This design was run with a modified .lib file in place of the original IHP SG13G2 PDK's. Gate delays, capacitances and power were changed (see the excerpt below), so these are not the results of the original IHP SG13G2. The PDK's .lef, .gds and wire RC files are unchanged.

**src/rtl/onehot0_encoder_if.sv**
```systemverilog
// Valid/ready bundle carrying request vectors into the encoder and indices out of it.
// The master side feeds vectors and accepts results; the slave side is the encoder.
interface onehot0_encoder_if #(
    parameter int N = 8
);
    localparam int IDXW = $clog2(N);

    logic            in_valid;
    logic            in_ready;
    logic [N-1:0]    in_vec;
    logic            out_valid;
    logic            out_ready;
    logic [IDXW-1:0] out_idx;
    logic            out_hit;
    logic            out_multi;

    modport master (
        output in_valid,
        output in_vec,
        output out_ready,
        input  in_ready,
        input  out_valid,
        input  out_idx,
        input  out_hit,
        input  out_multi
    );

    modport slave (
        input  in_valid,
        input  in_vec,
        input  out_ready,
        output in_ready,
        output out_valid,
        output out_idx,
        output out_hit,
        output out_multi
    );
endinterface

```
**src/rtl/onehot0_encoder.sv**
```systemverilog
// Registered zero-hot/one-hot to binary encoder with a saturating violation counter.
// Optional macro ONEHOT0_ENCODER_REPORT_EN adds simulation-only violation messages and a stall check.
module onehot0_encoder #(
    parameter int N    = 8,
    parameter int CNTW = 8
) (
    input  logic                clk,
    input  logic                rst_n,
    input  logic                clr_viol,
    onehot0_encoder_if.slave    bus,
    output logic [CNTW-1:0]     viol_cnt,
    output logic                viol_sticky
);
    localparam int IDXW = $clog2(N);

    typedef enum logic {
        EMPTY = 1'b0,
        FULL  = 1'b1
    } state_e;

    state_e          r_state;
    state_e          w_state_nxt;

    logic [IDXW-1:0] r_idx;
    logic            r_hit;
    logic            r_multi;
    logic [CNTW-1:0] r_viol_cnt;
    logic            r_viol_sticky;

    logic            w_in_ready;
    logic            w_in_accept;
    logic            w_out_accept;
    logic [IDXW-1:0] w_enc_idx;
    logic            w_enc_hit;
    logic            w_enc_multi;
    logic [CNTW-1:0] w_cnt_nxt;
    logic            w_sticky_nxt;

    // A full stage can still take a new vector when the consumer drains it this cycle.
    assign w_in_ready   = (r_state == EMPTY) || bus.out_ready;
    assign w_in_accept  = bus.in_valid && w_in_ready;
    assign w_out_accept = (r_state == FULL) && bus.out_ready;

    // NOTE: every variable gets a default before any branch, so no path leaves it unassigned and no latch is inferred.
    always_comb begin
        w_enc_idx = '0;
        for (int i = N - 1; i >= 0; i--) begin
            if (bus.in_vec[i]) begin
                w_enc_idx = IDXW'(i);
            end
        end
    end

    assign w_enc_hit   = |bus.in_vec;
    // Clearing the lowest set bit leaves something behind only if two or more were set.
    assign w_enc_multi = |(bus.in_vec & (bus.in_vec - N'(1)));

    always_comb begin
        w_state_nxt = r_state;
        case (r_state)
            EMPTY: begin
                if (w_in_accept) begin
                    w_state_nxt = FULL;
                end
            end
            FULL: begin
                if (w_in_accept) begin
                    w_state_nxt = FULL;
                end else if (w_out_accept) begin
                    w_state_nxt = EMPTY;
                end
            end
            default: w_state_nxt = EMPTY;
        endcase
    end

    // A violation accepted together with a clear restarts the count at one.
    always_comb begin
        w_cnt_nxt    = r_viol_cnt;
        w_sticky_nxt = r_viol_sticky;
        if (w_in_accept && w_enc_multi) begin
            w_sticky_nxt = 1'b1;
            if (clr_viol) begin
                w_cnt_nxt = CNTW'(1);
            end else if (!(&r_viol_cnt)) begin
                w_cnt_nxt = r_viol_cnt + CNTW'(1);
            end
        end else if (clr_viol) begin
            w_cnt_nxt    = '0;
            w_sticky_nxt = 1'b0;
        end
    end

    // NOTE: state is updated with non-blocking assignments so every register samples pre-edge values.
    always_ff @(posedge clk) begin
        if (!rst_n) begin
            r_state <= EMPTY;
        end else begin
            r_state <= w_state_nxt;
        end
    end

    always_ff @(posedge clk) begin
        if (!rst_n) begin
            r_idx   <= '0;
            r_hit   <= 1'b0;
            r_multi <= 1'b0;
        end else if (w_in_accept) begin
            r_idx   <= w_enc_idx;
            r_hit   <= w_enc_hit;
            r_multi <= w_enc_multi;
        end
    end

    always_ff @(posedge clk) begin
        if (!rst_n) begin
            r_viol_cnt    <= '0;
            r_viol_sticky <= 1'b0;
        end else begin
            r_viol_cnt    <= w_cnt_nxt;
            r_viol_sticky <= w_sticky_nxt;
        end
    end

    assign bus.in_ready  = w_in_ready;
    assign bus.out_valid = (r_state == FULL);
    assign bus.out_idx   = r_idx;
    assign bus.out_hit   = r_hit;
    assign bus.out_multi = r_multi;
    assign viol_cnt      = r_viol_cnt;
    assign viol_sticky   = r_viol_sticky;

`ifdef ONEHOT0_ENCODER_REPORT_EN
    always @(posedge clk) begin
        if (rst_n && w_in_accept && w_enc_multi) begin
            $display("ONEHOT0 violation: vec=%b idx=%0d", bus.in_vec, w_enc_idx);
        end
        if (rst_n && (r_state == FULL) && !bus.out_ready) begin
            assert (w_state_nxt == FULL)
            else $error("onehot0_encoder: out_valid dropped while out_ready=0");
        end
    end
`else
`endif

endmodule

```
**src/flat_wrapper.sv**
```systemverilog
// flat-port wrapper written by rule: the top's interface ports become plain ports
module onehot0_encoder_flat 
#(
    parameter int N    = 8,
    parameter int CNTW = 8
)
  (clk, rst_n, clr_viol, viol_cnt, viol_sticky, bus_in_valid, bus_in_vec, bus_out_ready, bus_in_ready, bus_out_valid, bus_out_idx, bus_out_hit, bus_out_multi);
  onehot0_encoder_if #(.N(N)) bus_i ();
  input  logic clk;
  input  logic rst_n;
  input  logic clr_viol;
  output logic [CNTW-1:0] viol_cnt;
  output logic viol_sticky;
  input wire logic [$bits(bus_i.in_valid)-1:0] bus_in_valid;
  input wire logic [$bits(bus_i.in_vec)-1:0] bus_in_vec;
  input wire logic [$bits(bus_i.out_ready)-1:0] bus_out_ready;
  output wire logic [$bits(bus_i.in_ready)-1:0] bus_in_ready;
  output wire logic [$bits(bus_i.out_valid)-1:0] bus_out_valid;
  output wire logic [$bits(bus_i.out_idx)-1:0] bus_out_idx;
  output wire logic [$bits(bus_i.out_hit)-1:0] bus_out_hit;
  output wire logic [$bits(bus_i.out_multi)-1:0] bus_out_multi;
  assign bus_i.in_valid = bus_in_valid;
  assign bus_i.in_vec = bus_in_vec;
  assign bus_i.out_ready = bus_out_ready;
  assign bus_in_ready = bus_i.in_ready;
  assign bus_out_valid = bus_i.out_valid;
  assign bus_out_idx = bus_i.out_idx;
  assign bus_out_hit = bus_i.out_hit;
  assign bus_out_multi = bus_i.out_multi;
  onehot0_encoder #(.N(N), .CNTW(CNTW)) u_core (.clk(clk), .rst_n(rst_n), .clr_viol(clr_viol), .bus(bus_i), .viol_cnt(viol_cnt), .viol_sticky(viol_sticky));
endmodule
```
**config.mk**
```make
export PLATFORM = ihp-sg13g2
export DESIGN_NAME = onehot0_encoder_flat
export DESIGN_NICKNAME = d
export VERILOG_FILES = /design/src/rtl/onehot0_encoder_if.sv /design/src/rtl/onehot0_encoder.sv /design/src/flat_wrapper.sv
export SDC_FILE = /design/constraint.sdc
export NUM_CORES = 1
export LEC_CHECK = 0
export ABC_CLOCK_PERIOD_IN_PS = 2560
export BUFFER_PORTS_ARGS = -buffer_cell sg13g2_buf_2
export CAP_MARGIN = 10
export CORE_AREA = 22 22 85 88
export DETAILED_ROUTE_END_ITERATION = 6
export DIE_AREA = 0 0 107 110
export LIB_FILES = /design/modified/sg13g2_stdcell_typ_1p20V_25C.lib
export MAX_ROUTING_LAYER = Metal4
export PLACE_DENSITY_LB_ADDON = 0.12
export SLEW_MARGIN = 20
export SYNTH_ARGS = -nofsm -noshare
export SYNTH_HDL_FRONTEND = slang
export SYNTH_SLANG_ARGS = --single-unit
```
**constraint.sdc**
```tcl
create_clock -name clk -period 2.56 [get_ports clk]
set_input_delay 0.256 -clock clk [delete_from_list [all_inputs] [get_ports clk]]
set_output_delay 0.256 -clock clk [all_outputs]
set_load 0.01 [all_outputs]
```
**ihp-sg13g2_excerpts/config.mk**
```make
# From ihp-sg13g2/config.mk (excerpt)
# A value set with ?= is a default, which the design's own settings replace.
export DONT_USE_CELLS += \
sg13g2_lgcp_1 \
sg13g2_sighold \
sg13g2_slgcp_1 \
sg13g2_dfrbp_2
export MIN_ROUTING_LAYER    ?= Metal2
export MAX_ROUTING_LAYER    ?= Metal5
```
**ihp-sg13g2_excerpts/tech.lef**
```lef
# From ihp-sg13g2/lef/sg13g2_tech.lef (excerpt)
LAYER Metal2
  TYPE ROUTING ;
  DIRECTION VERTICAL ;
  PITCH 0.48 ;
  WIDTH 0.20 ;
END Metal2
LAYER Metal3
  TYPE ROUTING ;
  DIRECTION HORIZONTAL ;
  PITCH 0.42 ;
  WIDTH 0.20 ;
END Metal3
LAYER Metal4
  TYPE ROUTING ;
  DIRECTION VERTICAL ;
  PITCH 0.48 ;
  WIDTH 0.20 ;
END Metal4
LAYER Metal5
  TYPE ROUTING ;
  DIRECTION HORIZONTAL ;
  PITCH 0.42 ;
  WIDTH 0.20 ;
END Metal5
# From ihp-sg13g2/lef/sg13g2_stdcell.lef (excerpt)
SITE CoreSite
  CLASS CORE ;
  SIZE 0.48 BY 3.78 ;
END CoreSite
```
**ihp-sg13g2_excerpts/setRC.tcl**
```tcl
# From ihp-sg13g2/setRC.tcl (excerpt)
# kohm/um and pF/um, for estimates until the routed wires are extracted.
set_layer_rc -layer Metal2 -resistance 2.53519E-03 -capacitance 1.69121E-04
set_layer_rc -layer Metal3 -resistance 1.54329E-03 -capacitance 1.82832E-04
set_layer_rc -layer Metal4 -resistance 6.31424E-04 -capacitance 1.66454E-04
set_layer_rc -layer Metal5 -resistance 6.84051E-04 -capacitance 8.57431E-05
set_wire_rc -signal -resistance 2.07259E-03 -capacitance 1.73072E-04
set_wire_rc -clock -resistance 2.48603E-03 -capacitance 1.44812E-04
```
**ihp-sg13g2_excerpts/modified/cells.lib**
```liberty
/* modified .lib (not the original values) */
/* Excerpt of the modified library that the flow read. Cells: for some kinds of gate, the type with
   the most instances after synthesis of run 1. Some cells of the worst setup path after synthesis
   of run 1 are included. Delay tables are given for some arcs of that path, cut to the rows and
   columns near its slews and loads. Further tables are examples, with their first few index points
   only. Other cells, attributes and tables are omitted. */
/* /design/modified/sg13g2_stdcell_typ_1p20V_25C.lib (modified) */
library (sg13g2_stdcell_typ_1p20V_25C) {
  delay_model : table_lookup;
  capacitive_load_unit (1,pf);
  leakage_power_unit : "1pW";
  time_unit : "1ns";
  voltage_unit : "1V";
  nom_voltage : 1.2;
  power_lut_template (POWER_7x7ds1) {
    variable_1 : input_transition_time;
    variable_2 : total_output_net_capacitance;
  }
  lu_table_template (TIMING_DELAY_7x7ds1) {
    variable_1 : input_net_transition;
    variable_2 : total_output_net_capacitance;
  }
  power_lut_template (passive_POWER_7x1ds1) {
    variable_1 : input_transition_time;
  }
  cell (sg13g2_a21oi_1) {
    area : 9.072;
    cell_leakage_power : 89.2921;
    pin (Y) {
      direction : "output";
      function : "!((A1*A2)+B1)";
      max_capacitance : 0.3;
      timing () {
        related_pin : "A2";
        timing_sense : negative_unate;
        timing_type : combinational;
        cell_rise (TIMING_DELAY_7x7ds1) {
          index_1 ("0.0186, 0.0966");
          index_2 ("0.001, 0.0234");
          values ( \
            "0.054396, 0.184586", \
            "0.0822933, 0.217441" \
          );
        }
      }
      internal_power () {
        related_pin : "B1";
        rise_power (POWER_7x7ds1) {
          index_1 ("0.0186, 0.0966, 0.174");
          index_2 ("0.001, 0.0234, 0.039");
          values ( \
            "0.00182997, 0.00219508, 0.0021614", \
            "0.00178146, 0.00199201, 0.0020312", \
            "0.00190712, 0.00192954, 0.0019781" \
          );
        }
      }
    }
    pin (A1) {
      direction : "input";
      capacitance : 0.00331531;
    }
    pin (A2) {
      direction : "input";
      capacitance : 0.00335444;
    }
    pin (B1) {
      direction : "input";
      capacitance : 0.00316612;
    }
  }
  cell (sg13g2_and2_2) {
    area : 10.8864;
    cell_leakage_power : 117.779;
    pin (X) {
      direction : "output";
      function : "(A*B)";
      max_capacitance : 0.6;
      timing () {
        related_pin : "A";
        timing_sense : positive_unate;
        timing_type : combinational;
        cell_rise (TIMING_DELAY_7x7ds1) {
          index_1 ("0.0186, 0.0966, 0.174");
          index_2 ("0.001, 0.0468, 0.078");
          values ( \
            "0.0943928, 0.183893, 0.234503", \
            "0.136208, 0.226677, 0.277286", \
            "0.166137, 0.258795, 0.309531" \
          );
        }
      }
      timing () {
        related_pin : "B";
        timing_sense : positive_unate;
        timing_type : combinational;
        cell_rise (TIMING_DELAY_7x7ds1) {
          index_1 ("0.0186, 0.0966");
          index_2 ("0.001, 0.0468");
          values ( \
            "0.099339, 0.188851", \
            "0.137984, 0.228307" \
          );
        }
      }
    }
    pin (A) {
      direction : "input";
      capacitance : 0.00253864;
    }
    pin (B) {
      direction : "input";
      capacitance : 0.00255322;
    }
  }
  cell (sg13g2_dfrbpq_1) {
    area : 48.9888;
    cell_leakage_power : 239.943;
    pin (Q) {
      direction : "output";
      function : "IQ";
      max_capacitance : 0.3;
      timing () {
        related_pin : "CLK";
        timing_sense : non_unate;
        timing_type : rising_edge;
        cell_rise (TIMING_DELAY_7x7ds1) {
          index_1 ("0.0186, 0.0966, 0.174");
          index_2 ("0.001, 0.0234");
          values ( \
            "0.129739, 0.183891", \
            "0.160923, 0.215553", \
            "0.182228, 0.236757" \
          );
        }
      }
    }
    pin (CLK) {
      direction : "input";
      capacitance : 0.00340671;
      internal_power () {
        rise_power (passive_POWER_7x1ds1) {
          index_1 ("0.0186, 0.0966");
          values ( \
            "0.013698, 0.013219" \
          );
        }
      }
    }
    pin (D) {
      direction : "input";
      capacitance : 0.00174613;
    }
    pin (RESET_B) {
      direction : "input";
      capacitance : 0.00625659;
    }
    ff (IQ,IQN) {
      clear : "RESET_B'";
      clocked_on : "CLK";
      next_state : "D";
    }
  }
  cell (sg13g2_inv_1) {
    area : 5.4432;
    cell_leakage_power : 40.9521;
    pin (Y) {
      direction : "output";
      function : "!(A)";
      max_capacitance : 0.3;
      timing () {
        related_pin : "A";
        timing_sense : negative_unate;
        timing_type : combinational;
        cell_rise (TIMING_DELAY_7x7ds1) {
          index_1 ("0.0186, 0.0966, 0.174");
          index_2 ("0.001, 0.0234");
          values ( \
            "0.0275567, 0.113762", \
            "0.0533768, 0.170688", \
            "0.0662755, 0.21578" \
          );
        }
      }
    }
    pin (A) {
      direction : "input";
      capacitance : 0.00312552;
    }
  }
  cell (sg13g2_nand2b_1) {
    area : 9.072;
    cell_leakage_power : 82.3155;
    pin (Y) {
      direction : "output";
      function : "!(!A_N*B)";
      max_capacitance : 0.3;
    }
    pin (A_N) {
      direction : "input";
      capacitance : 0.00286999;
    }
    pin (B) {
      direction : "input";
      capacitance : 0.00387247;
    }
  }
  cell (sg13g2_nand2b_2) {
    area : 14.5152;
    pin (Y) {
      direction : "output";
      function : "!(!A_N*B)";
      max_capacitance : 0.6;
      timing () {
        related_pin : "A_N";
        timing_sense : positive_unate;
        timing_type : combinational;
        cell_rise (TIMING_DELAY_7x7ds1) {
          index_1 ("0.0186, 0.0966, 0.174");
          index_2 ("0.001, 0.0468");
          values ( \
            "0.0835175, 0.167563", \
            "0.131996, 0.216815", \
            "0.164749, 0.250959" \
          );
        }
      }
    }
    pin (A_N) {
      direction : "input";
      capacitance : 0.00281559;
    }
    pin (B) {
      direction : "input";
      capacitance : 0.00718804;
    }
  }
  cell (sg13g2_nand4_1) {
    area : 10.8864;
    pin (Y) {
      direction : "output";
      function : "!(A*B*C*D)";
      max_capacitance : 0.3;
      timing () {
        related_pin : "D";
        timing_sense : negative_unate;
        timing_type : combinational;
        cell_fall (TIMING_DELAY_7x7ds1) {
          index_1 ("0.0186, 0.0966, 0.174");
          index_2 ("0.001, 0.0234, 0.039");
          values ( \
            "0.102036, 0.320895, 0.47163", \
            "0.133817, 0.356682, 0.507861", \
            "0.155595, 0.385526, 0.537367" \
          );
        }
      }
    }
    pin (A) {
      direction : "input";
      capacitance : 0.00367492;
    }
    pin (B) {
      direction : "input";
      capacitance : 0.00385324;
    }
    pin (C) {
      direction : "input";
      capacitance : 0.00387721;
    }
    pin (D) {
      direction : "input";
      capacitance : 0.00383916;
    }
  }
  cell (sg13g2_nor2_1) {
    area : 7.2576;
    cell_leakage_power : 50.5833;
    pin (Y) {
      direction : "output";
      function : "!(A+B)";
      max_capacitance : 0.3;
      timing () {
        related_pin : "A";
        timing_sense : negative_unate;
        timing_type : combinational;
        cell_rise (TIMING_DELAY_7x7ds1) {
          index_1 ("0.0186, 0.0966, 0.174");
          index_2 ("0.001, 0.0234, 0.039");
          values ( \
            "0.0528544, 0.217875, 0.330997", \
            "0.0826694, 0.25709, 0.370592", \
            "0.0988697, 0.291307, 0.406257" \
          );
        }
      }
      internal_power () {
        related_pin : "B";
        rise_power (POWER_7x7ds1) {
          index_1 ("0.0186, 0.0966");
          index_2 ("0.001, 0.0234");
          values ( \
            "0.00173909, 0.00206437", \
            "0.00167415, 0.00186717" \
          );
        }
      }
    }
    pin (A) {
      direction : "input";
      capacitance : 0.00328393;
    }
    pin (B) {
      direction : "input";
      capacitance : 0.00315258;
    }
  }
  cell (sg13g2_o21ai_1) {
    area : 9.072;
    cell_leakage_power : 62.0536;
    pin (Y) {
      direction : "output";
      function : "!((A1+A2)*B1)";
      max_capacitance : 0.3;
      timing () {
        related_pin : "A1";
        timing_sense : negative_unate;
        timing_type : combinational;
        cell_rise (TIMING_DELAY_7x7ds1) {
          index_1 ("0.0186, 0.0966");
          index_2 ("0.001, 0.0234, 0.039");
          values ( \
            "0.0501311, 0.16772, 0.248238", \
            "0.0715112, 0.192024, 0.272754" \
          );
        }
      }
    }
    pin (A1) {
      direction : "input";
      capacitance : 0.003911;
    }
    pin (A2) {
      direction : "input";
      capacitance : 0.0038751;
    }
    pin (B1) {
      direction : "input";
      capacitance : 0.00372317;
    }
  }
  cell (sg13g2_or3_1) {
    area : 12.7008;
    pin (X) {
      direction : "output";
      function : "(A+B+C)";
      max_capacitance : 0.3;
      timing () {
        related_pin : "C";
        timing_sense : positive_unate;
        timing_type : combinational;
        cell_fall (TIMING_DELAY_7x7ds1) {
          index_1 ("0.174, 0.3294, 0.6408, 1.263");
          index_2 ("0.001, 0.0234");
          values ( \
            "0.202169, 0.296483", \
            "0.245245, 0.342259", \
            "0.304853, 0.409718", \
            "0.381561, 0.500667" \
          );
        }
      }
    }
    pin (A) {
      direction : "input";
      capacitance : 0.00280177;
    }
    pin (B) {
      direction : "input";
      capacitance : 0.00272984;
    }
    pin (C) {
      direction : "input";
      capacitance : 0.00259533;
    }
  }
  cell (sg13g2_or4_1) {
    area : 14.5152;
    cell_leakage_power : 124.109;
    pin (X) {
      direction : "output";
      function : "(A+B+C+D)";
      max_capacitance : 0.3;
    }
    pin (A) {
      direction : "input";
      capacitance : 0.00279488;
    }
    pin (B) {
      direction : "input";
      capacitance : 0.00269692;
    }
    pin (C) {
      direction : "input";
      capacitance : 0.00266154;
    }
    pin (D) {
      direction : "input";
      capacitance : 0.00257287;
    }
  }
  cell (sg13g2_tiehi) {
    area : 7.2576;
    cell_leakage_power : 34.259;
    pin (L_HI) {
      direction : "output";
      function : "1";
    }
  }
  cell (sg13g2_xnor2_1) {
    area : 14.5152;
    cell_leakage_power : 120.756;
    pin (Y) {
      direction : "output";
      function : "!(A^B)";
      max_capacitance : 0.3;
      timing () {
        related_pin : "A";
        timing_sense : non_unate;
        timing_type : combinational;
        cell_rise (TIMING_DELAY_7x7ds1) {
          index_1 ("0.0186, 0.0966");
          index_2 ("0.001, 0.0234, 0.039");
          values ( \
            "0.0647314, 0.221834, 0.328853", \
            "0.097506, 0.260114, 0.367566" \
          );
        }
      }
    }
    pin (A) {
      direction : "input";
      capacitance : 0.00713967;
    }
    pin (B) {
      direction : "input";
      capacitance : 0.00646215;
    }
  }
}
```
# results with the modified .lib
* The excerpt's cells in the synthesized netlist of run 1
** Instances and area
- dfrbpq_1 :: number 15, total area 734.8 um2
- a21oi_1 :: number 13, total area 117.9 um2
- nor2_1 :: number 13, total area 94.3 um2
- o21ai_1 :: number 8, total area 72.6 um2
- inv_1 :: number 8, total area 43.5 um2
- or4_1 :: number 4, total area 58.1 um2
- nand2b_1 :: number 4, total area 36.3 um2
- or3_1 :: number 3, total area 38.1 um2
- and2_2 :: number 2, total area 21.8 um2
- nand4_1 :: number 2, total area 21.8 um2
- nand2b_2 :: number 1, total area 14.5 um2
- xnor2_1 :: number 1, total area 14.5 um2
- tiehi :: number 1, total area 7.3 um2
- other types (10) :: number 22, total area 214.0 um2
- total :: number 97, total area 1489.5 um2

* Worst setup path after synthesis of run 1, arc by arc
OpenSTA, ideal clock, no wires.
** Start of the path
- Path kind :: input to register
- Input arrival :: 0.2560 ns
** Arc by arc
- nand2b_2 :: pins A_N to Y, transitions rise to rise, slew at the input 0.0000 ns, output load 0.0200 pF, arc delay 0.1067 ns, output arrival 0.3627 ns
- and2_2 :: pins B to X, transitions rise to rise, slew at the input 0.0706 ns, output load 0.0106 pF, arc delay 0.1440 ns, output arrival 0.5067 ns
- and2_2 :: pins A to X, transitions rise to rise, slew at the input 0.0473 ns, output load 0.0120 pF, arc delay 0.1313 ns, output arrival 0.6380 ns
- nand4_1 :: pins D to Y, transitions rise to fall, slew at the input 0.0502 ns, output load 0.0243 pF, arc delay 0.3438 ns, output arrival 0.9818 ns
- or3_1 :: pins C to X, transitions fall to fall, slew at the input 0.3663 ns, output load 0.0033 pF, arc delay 0.2624 ns, output arrival 1.2441 ns
- a21oi_1 :: pins A2 to Y, transitions fall to rise, slew at the input 0.0543 ns, output load 0.0017 pF, arc delay 0.0715 ns, output arrival 1.3156 ns
** At the end point
- Arrival :: 1.3156 ns
- Data required time :: 2.4524 ns
- Setup slack :: 1.1368 ns

# results with the modified .lib
==> results.json, run 1 <==
{
  "status": "complete, no violations",
  "grt_first_pass_wirelength_um": 5030,
  "powerDensity_nw_per_um2": 280,
  "slowest_delay_ps": 460,
  "use_metal4_pct": 0,
  "final_area_um2": 1900,
  "fin_cells": 145,
  "drt-total-wl_um": 3190,
  "drive_gt1_share_pct": 26.2,
  "min_from": "rst_n",
  "clk_latency_ps": 250,
  "start_util_pct": 36.9,
  "syn_inst": 97,
  "grt_max_degree": 8,
  "core-area_um2": 4040,
  "gp_congestion": 0.631,
  "finalHoldViolations": 0,
  "cts_hold_buf": 0,
  "crit_path_end_kind": "flop",
  "final-setup-viol-count": 0,
  "clk_path_buf_depth": 2,
  "cts_tree": "done",
  "cts_resized": 0,
  "multiInputGateArea_um2": 704,
  "required_ps": 2700,
  "first_pass_iters": 4,
  "synth_area_leaders": "dfrbpq_1 49%, a21oi_1 7.9%, nor2_1 6.3%",
  "hp-class": "input pin to flop",
  "grt_overflow_total": 0,
  "max_freq_mhz": 645,
  "drtIter0Drc": 34,
  "cpMaxStageDelayCell": "nand4_1",
  "start_kind": "flop",
  "crit_type": "flop to flop",
  "grt_pass1_vias": 825,
  "setup_tns_ps": 0,
  "rsz0062_at_grt": "no",
  "die_x_um": 107,
  "synth.largest_area_cell": "dfrbpq_1",
  "netlist_area_um2": 1490,
  "cts_max_level": 2,
  "yosys_warnings": 1,
  "holdWs_ps": 199,
  "post-cts-setup-buffer-count": 0,
  "metal3_usage_pct": 6.59,
  "drv_fanout": 0,
  "cts_made_buffers": 5,
  "nets": 159,
  "period_needed_ps": 1550,
  "vias": 783,
  "seq_area_um2": 735,
  "yosysSeqAreaShare_pct": 49.3,
  "io_pins": 29,
  "fin_ws_ps": 1010,
  "grtUsagemetal2_pct": 10.0,
  "startpoint": "u_core.viol_cnt[3]",
  "cts.sinks": 15,
  "antenna_cells": 0,
  "power_mw": 0.532,
  "dieArea_um2": 11800,
  "cts_root_buffer": "buf_2",
  "taps": 0,
  "grt_use_total_pct": 5.64,
  "p_leak_nw": 80.6,
  "drt.antenna.violating_nets": 0,
  "dp.cells": 139,
  "ys_ff_latch": 15,
  "path_cells": "nand3_1 > or4_1 > and2_2 > nand4_1 > or3_1 > a21oi_1",
  "tightest_slew_ps": 507,
  "cap_violations": 0,
  "antenna_found_initial": 0,
  "avgSynthCellArea_um2": 15.4,
  "dp_hpwl_um": 2580,
  "final_util_pct": 47.0,
  "place_ws_ps": 871,
  "post-synth-top-count-cell": "dfrbpq_1",
  "maxSlewViolCount": 0,
  "area_growth_pct": 27.5,
  "fin_crit_sh_pct": 60.6,
  "reg2reg_from": "u_core.viol_cnt[3]",
  "slew_headroom_pct": 79.8,
  "ir_drop_uv": 2410,
  "synth_top_area_share_pct": 49.3,
  "dieHeight_um": 110,
  "synth.cells.most_frequent": "15 x dfrbpq_1, 13 x a21oi_1, 13 x nor2_1, 8 x inv_1, 8 x o21ai_1",
  "path_max_fanout": 7,
  "fp-row-count": 17,
  "arrival_ps": 1690,
  "numPortBuffers": 28,
  "post_dp_cell_area_um2": 1850,
  "yosysUniqueCellTypes": 23,
  "fillCellCount": 270,
  "wl_per_cell_um": 22.0,
  "gr-max-usage-layer": "Metal2",
  "synthFlopType": "dfrbpq_1",
  "clk_pin_slew_ps": 70,
  "drc": 0,
  "vias_per_cell": 5.40,
  "worst_clock_skew_ps": 11.7
}
## cells in the final DEF (no fill, tap or decap), types with 8 or more instances in the layout
| cell | n |
|---|---|
| a21oi_1 | 13 |
| dfrbpq_1 | 15 |
| inv_1 | 8 |
| o21ai_1 | 8 |
| buf_2 | 34 |
| nor2_1 | 13 |
| tiehi | 15 |
## logic make-up after synthesis
group / after synthesis / share of synthesized area (%)
flip-flops: 15 / 49.3
buffers and inverters: 8 / 2.92
AO/OA/AOI/OAI: 24 / 15.2
AND/OR/NAND/NOR: 47 / 30.1
XOR/XNOR: 2 / 1.95
other: 1 / 0.487
## state kept, by name, summed over array words and instances, names as in the netlist
name / count
u_core.viol_cnt: 8
u_core.bus.out_idx: 3
u_core.bus.out_hit: 1
u_core.bus.out_multi: 1
u_core.bus.out_valid: 1
u_core.viol_sticky: 1
## area by class of cell
cell class | count | share of cell area [%]
timing repair buffer | 28 | 13.4
tie | 15 | 5.73
sequential | 15 | 38.7
multi-input combinational | 73 | 37.1
inverter | 8 | 2.29
clock buffer | 6 | 2.87
## critical path, delay by kind of cell, from the launching register on
kind / cells / cell delay, ps
DFF: 1 / 190
AOI/OAI and AO/OA: 1 / 90
and+or+nand+nor: 5 / 1160
## final timing paths
kind / endpoint / slack, ps / cells after the start
max: u_core.viol_cnt[5] / 1010 / 6
min: u_core.bus.out_hit / 200 / 3
max reg2reg: u_core.viol_cnt[5] / 1010 / 6
min reg2reg: u_core.bus.out_hit / 290 / 2
## metal layers
layer	routed length (µm)	vias to the layer above	part of all wire (%)
Metal2	1730	336	54
Metal5	0	-	0
Metal3	1410	17	44
Metal1	-	430	-
Metal4	56	0	1.8
## report_power, final
group	total [mW]	internal (mW)	switching, mW
combinational	0.0396	0.0137	0.0259
sequential	0.403	0.400	0.00338
clock	0.0894	0.0303	0.0591
No activity file was read; power rests on OpenSTA's default activity.
==> run 2, diff against run 1 <==
--- a/config.mk
+++ b/config.mk
@@ -5,7 +5,7 @@
 export SDC_FILE = /design/constraint.sdc
 export NUM_CORES = 1
 export LEC_CHECK = 0
-export ABC_CLOCK_PERIOD_IN_PS = 2560
+export ABC_CLOCK_PERIOD_IN_PS = 1500
 export BUFFER_PORTS_ARGS = -buffer_cell sg13g2_buf_2
 export CAP_MARGIN = 10
 export CORE_AREA = 22 22 85 88
==> constraint.sdc (replaced) <==
create_clock -name clk -period 1.5 [get_ports clk]
set_input_delay 0.15 -clock clk [delete_from_list [all_inputs] [get_ports clk]]
set_output_delay 0.15 -clock clk [all_outputs]
set_load 0.01 [all_outputs]
# results with the modified .lib
==> results.json, run 2 (same netlist as run 1, synthesis figures left out) <==
{
  "status": "complete, no violations",
  "grt_use_total_pct": 5.46,
  "mostFrequentLayoutCells": "34 x buf_2, 15 x dfrbpq_1, 15 x tiehi, 13 x nor2_1, 13 x a21oi_1",
  "dieHeight_um": 110,
  "rsz0062_at_grt": "no",
  "holdWs_ps": 84.1,
  "max_freq_mhz": 781,
  "grt_first_pass_wirelength_um": 4810,
  "clk_pin_slew_ps": 70,
  "gp_congestion": 0.613,
  "fillCellCount": 269,
  "cts_made_buffers": 5,
  "wl_per_cell_um": 20.9,
  "numPortBuffers": 28,
  "pwr-share-clk_pct": 16.9,
  "wl_metal4_um": 31,
  "finalHoldViolations": 0,
  "grt_max_degree": 8,
  "fin_ws_ps": 219,
  "drtIter0Drc": 43,
  "path_max_fanout": 7,
  "internal-power_mw": 0.758,
  "final_common_cell": "buf_2",
  "tightest_slew_ps": 276,
  "final-setup-viol-count": 0,
  "grt_pass1_vias": 817,
  "wl_metal3_um": 1460,
  "drive_gt1_share_pct": 26.0,
  "slew_headroom_pct": 89.0,
  "clk_latency_ps": 250,
  "path_cells": "nand3_1 > or4_1 > and2_2 > nand4_1 > buf_4 > xnor2_1 > nor2_1",
  "start_kind": "flop",
  "swShare_pct": 16.7,
  "p_sw_mw": 0.152,
  "largest_register_ffs": 8,
  "required_ps": 1660,
  "cts_resized": 0,
  "startpoint": "u_core.viol_cnt[3]",
  "cts_max_level": 2,
  "pwr-share-comb_pct": 7.5,
  "final_util_pct": 48.1,
  "fp-row-count": 17,
  "arrival_ps": 1440,
  "vias": 782,
  "cts.sinks": 15,
  "clk_path_buf_depth": 2,
  "io_pins": 29,
  "place_ws_ps": -51.8,
  "hp-class": "input pin to flop",
  "taps": 0,
  "vias_per_cell": 5.21,
  "slowest_delay_ps": 270,
  "nets": 164,
  "min_from": "rst_n",
  "antenna_cells": 0,
  "cts_root_buffer": "buf_2",
  "multiInputGateArea_um2": 704,
  "seq_area_um2": 735,
  "core-area_um2": 4040,
  "start_util_pct": 36.9,
  "antenna_found_initial": 0,
  "cap_violations": 0,
  "powerDensity_nw_per_um2": 469,
  "cts_tree": "done",
  "seq_power_share_pct": 75.5,
  "first_pass_iters": 3,
  "setup_tns_ps": 0,
  "crit_type": "flop to flop",
  "drv_fanout": 0,
  "drt.antenna.violating_nets": 0,
  "drc": 0,
  "ir_drop_uv": 5590,
  "crit_path_end_kind": "flop",
  "fin_crit_sh_pct": 85.4,
  "reg2reg_from": "u_core.viol_cnt[3]",
  "area_growth_pct": 30.5,
  "period_needed_ps": 1280,
  "p_leak_nw": 79.4,
  "drt-total-wl_um": 3130,
  "dieArea_um2": 11800,
  "dp_hpwl_um": 2560,
  "die_x_um": 107,
  "drt-metal2-wl_um": 1640,
  "cpMaxStageDelayCell": "or4_1",
  "maxSlewViolCount": 0,
  "grt_overflow_total": 0,
  "worst_clock_skew_ps": 4.84
}
[run 2: cell types whose count changed in the layout (fill, tap and decap cells not counted), sizes merged]
cell / before / now
buf: 34 / 39
[run 2: power by group through the flow]
stage | sequential, mW | combinational, mW | clock (mW)
after floorplan | 0.702 | 0.0342 | 0
after global placement | 0.701 | 0.0678 | 0
after detailed placement | 0.701 | 0.0685 | 0
after CTS | 0.687 | 0.0689 | 0.161
after global routing | 0.687 | 0.0782 | 0.176
final | 0.688 | 0.0684 | 0.154
[run 2: what timing repair did]
action / 4_1_cts / 5_1_grt
setup endpoints to repair: 0 / 4
setup buffers: 0 / 1
hold buffers: 0 / 0
hold endpoints to repair: 0 / 0
[run 2: through the flow]
stage | instance area, µm² | cells | power (mW)
after floorplan | 1590 | 111 | 0.737
after global placement | 1870 | 143 | 0.768
after detailed placement | 1870 | 143 | 0.769
after CTS | 1930 | 149 | 0.917
after global routing | 1940 | 150 | 0.941
final | 1940 | 150 | 0.911
[run 2: path summary, 6_finish.rpt]
check	endpoint	slack, ps	cells past startpoint
max	u_core.viol_cnt[2]	220	7
min	u_core.bus.out_hit	80	3
min reg2reg	u_core.bus.out_hit	280	2
max reg2reg	u_core.viol_cnt[2]	220	7
[run 2: layout make-up]
cell class,count,share of cell area [%]
clock buffers,6,2.80
inverters,8,2.24
multi-input cells,73,36.2
flip-flops and latches,15,37.8
tie cells,15,5.60
repair buffers,33,15.3
[run 2: worst max-delay path, delay by kind of cell (launching register included)]
family | cells | cell delay (ps)
and+or+nand+nor | 5 | 690
DFF | 1 | 210
buffers and inverters | 1 | 170
xor gates and xnor gates | 1 | 110
[run 2: routing by layer]
metal / GRT usage (%) / part of all wire (%) / vias to the layer above
Metal1: - / - / 441
Metal2: 9.44 / 52 / 338
Metal3: 6.62 / 47 / 3
Metal4: 0 / 0.99 / 0
Metal5: - / 0 / -
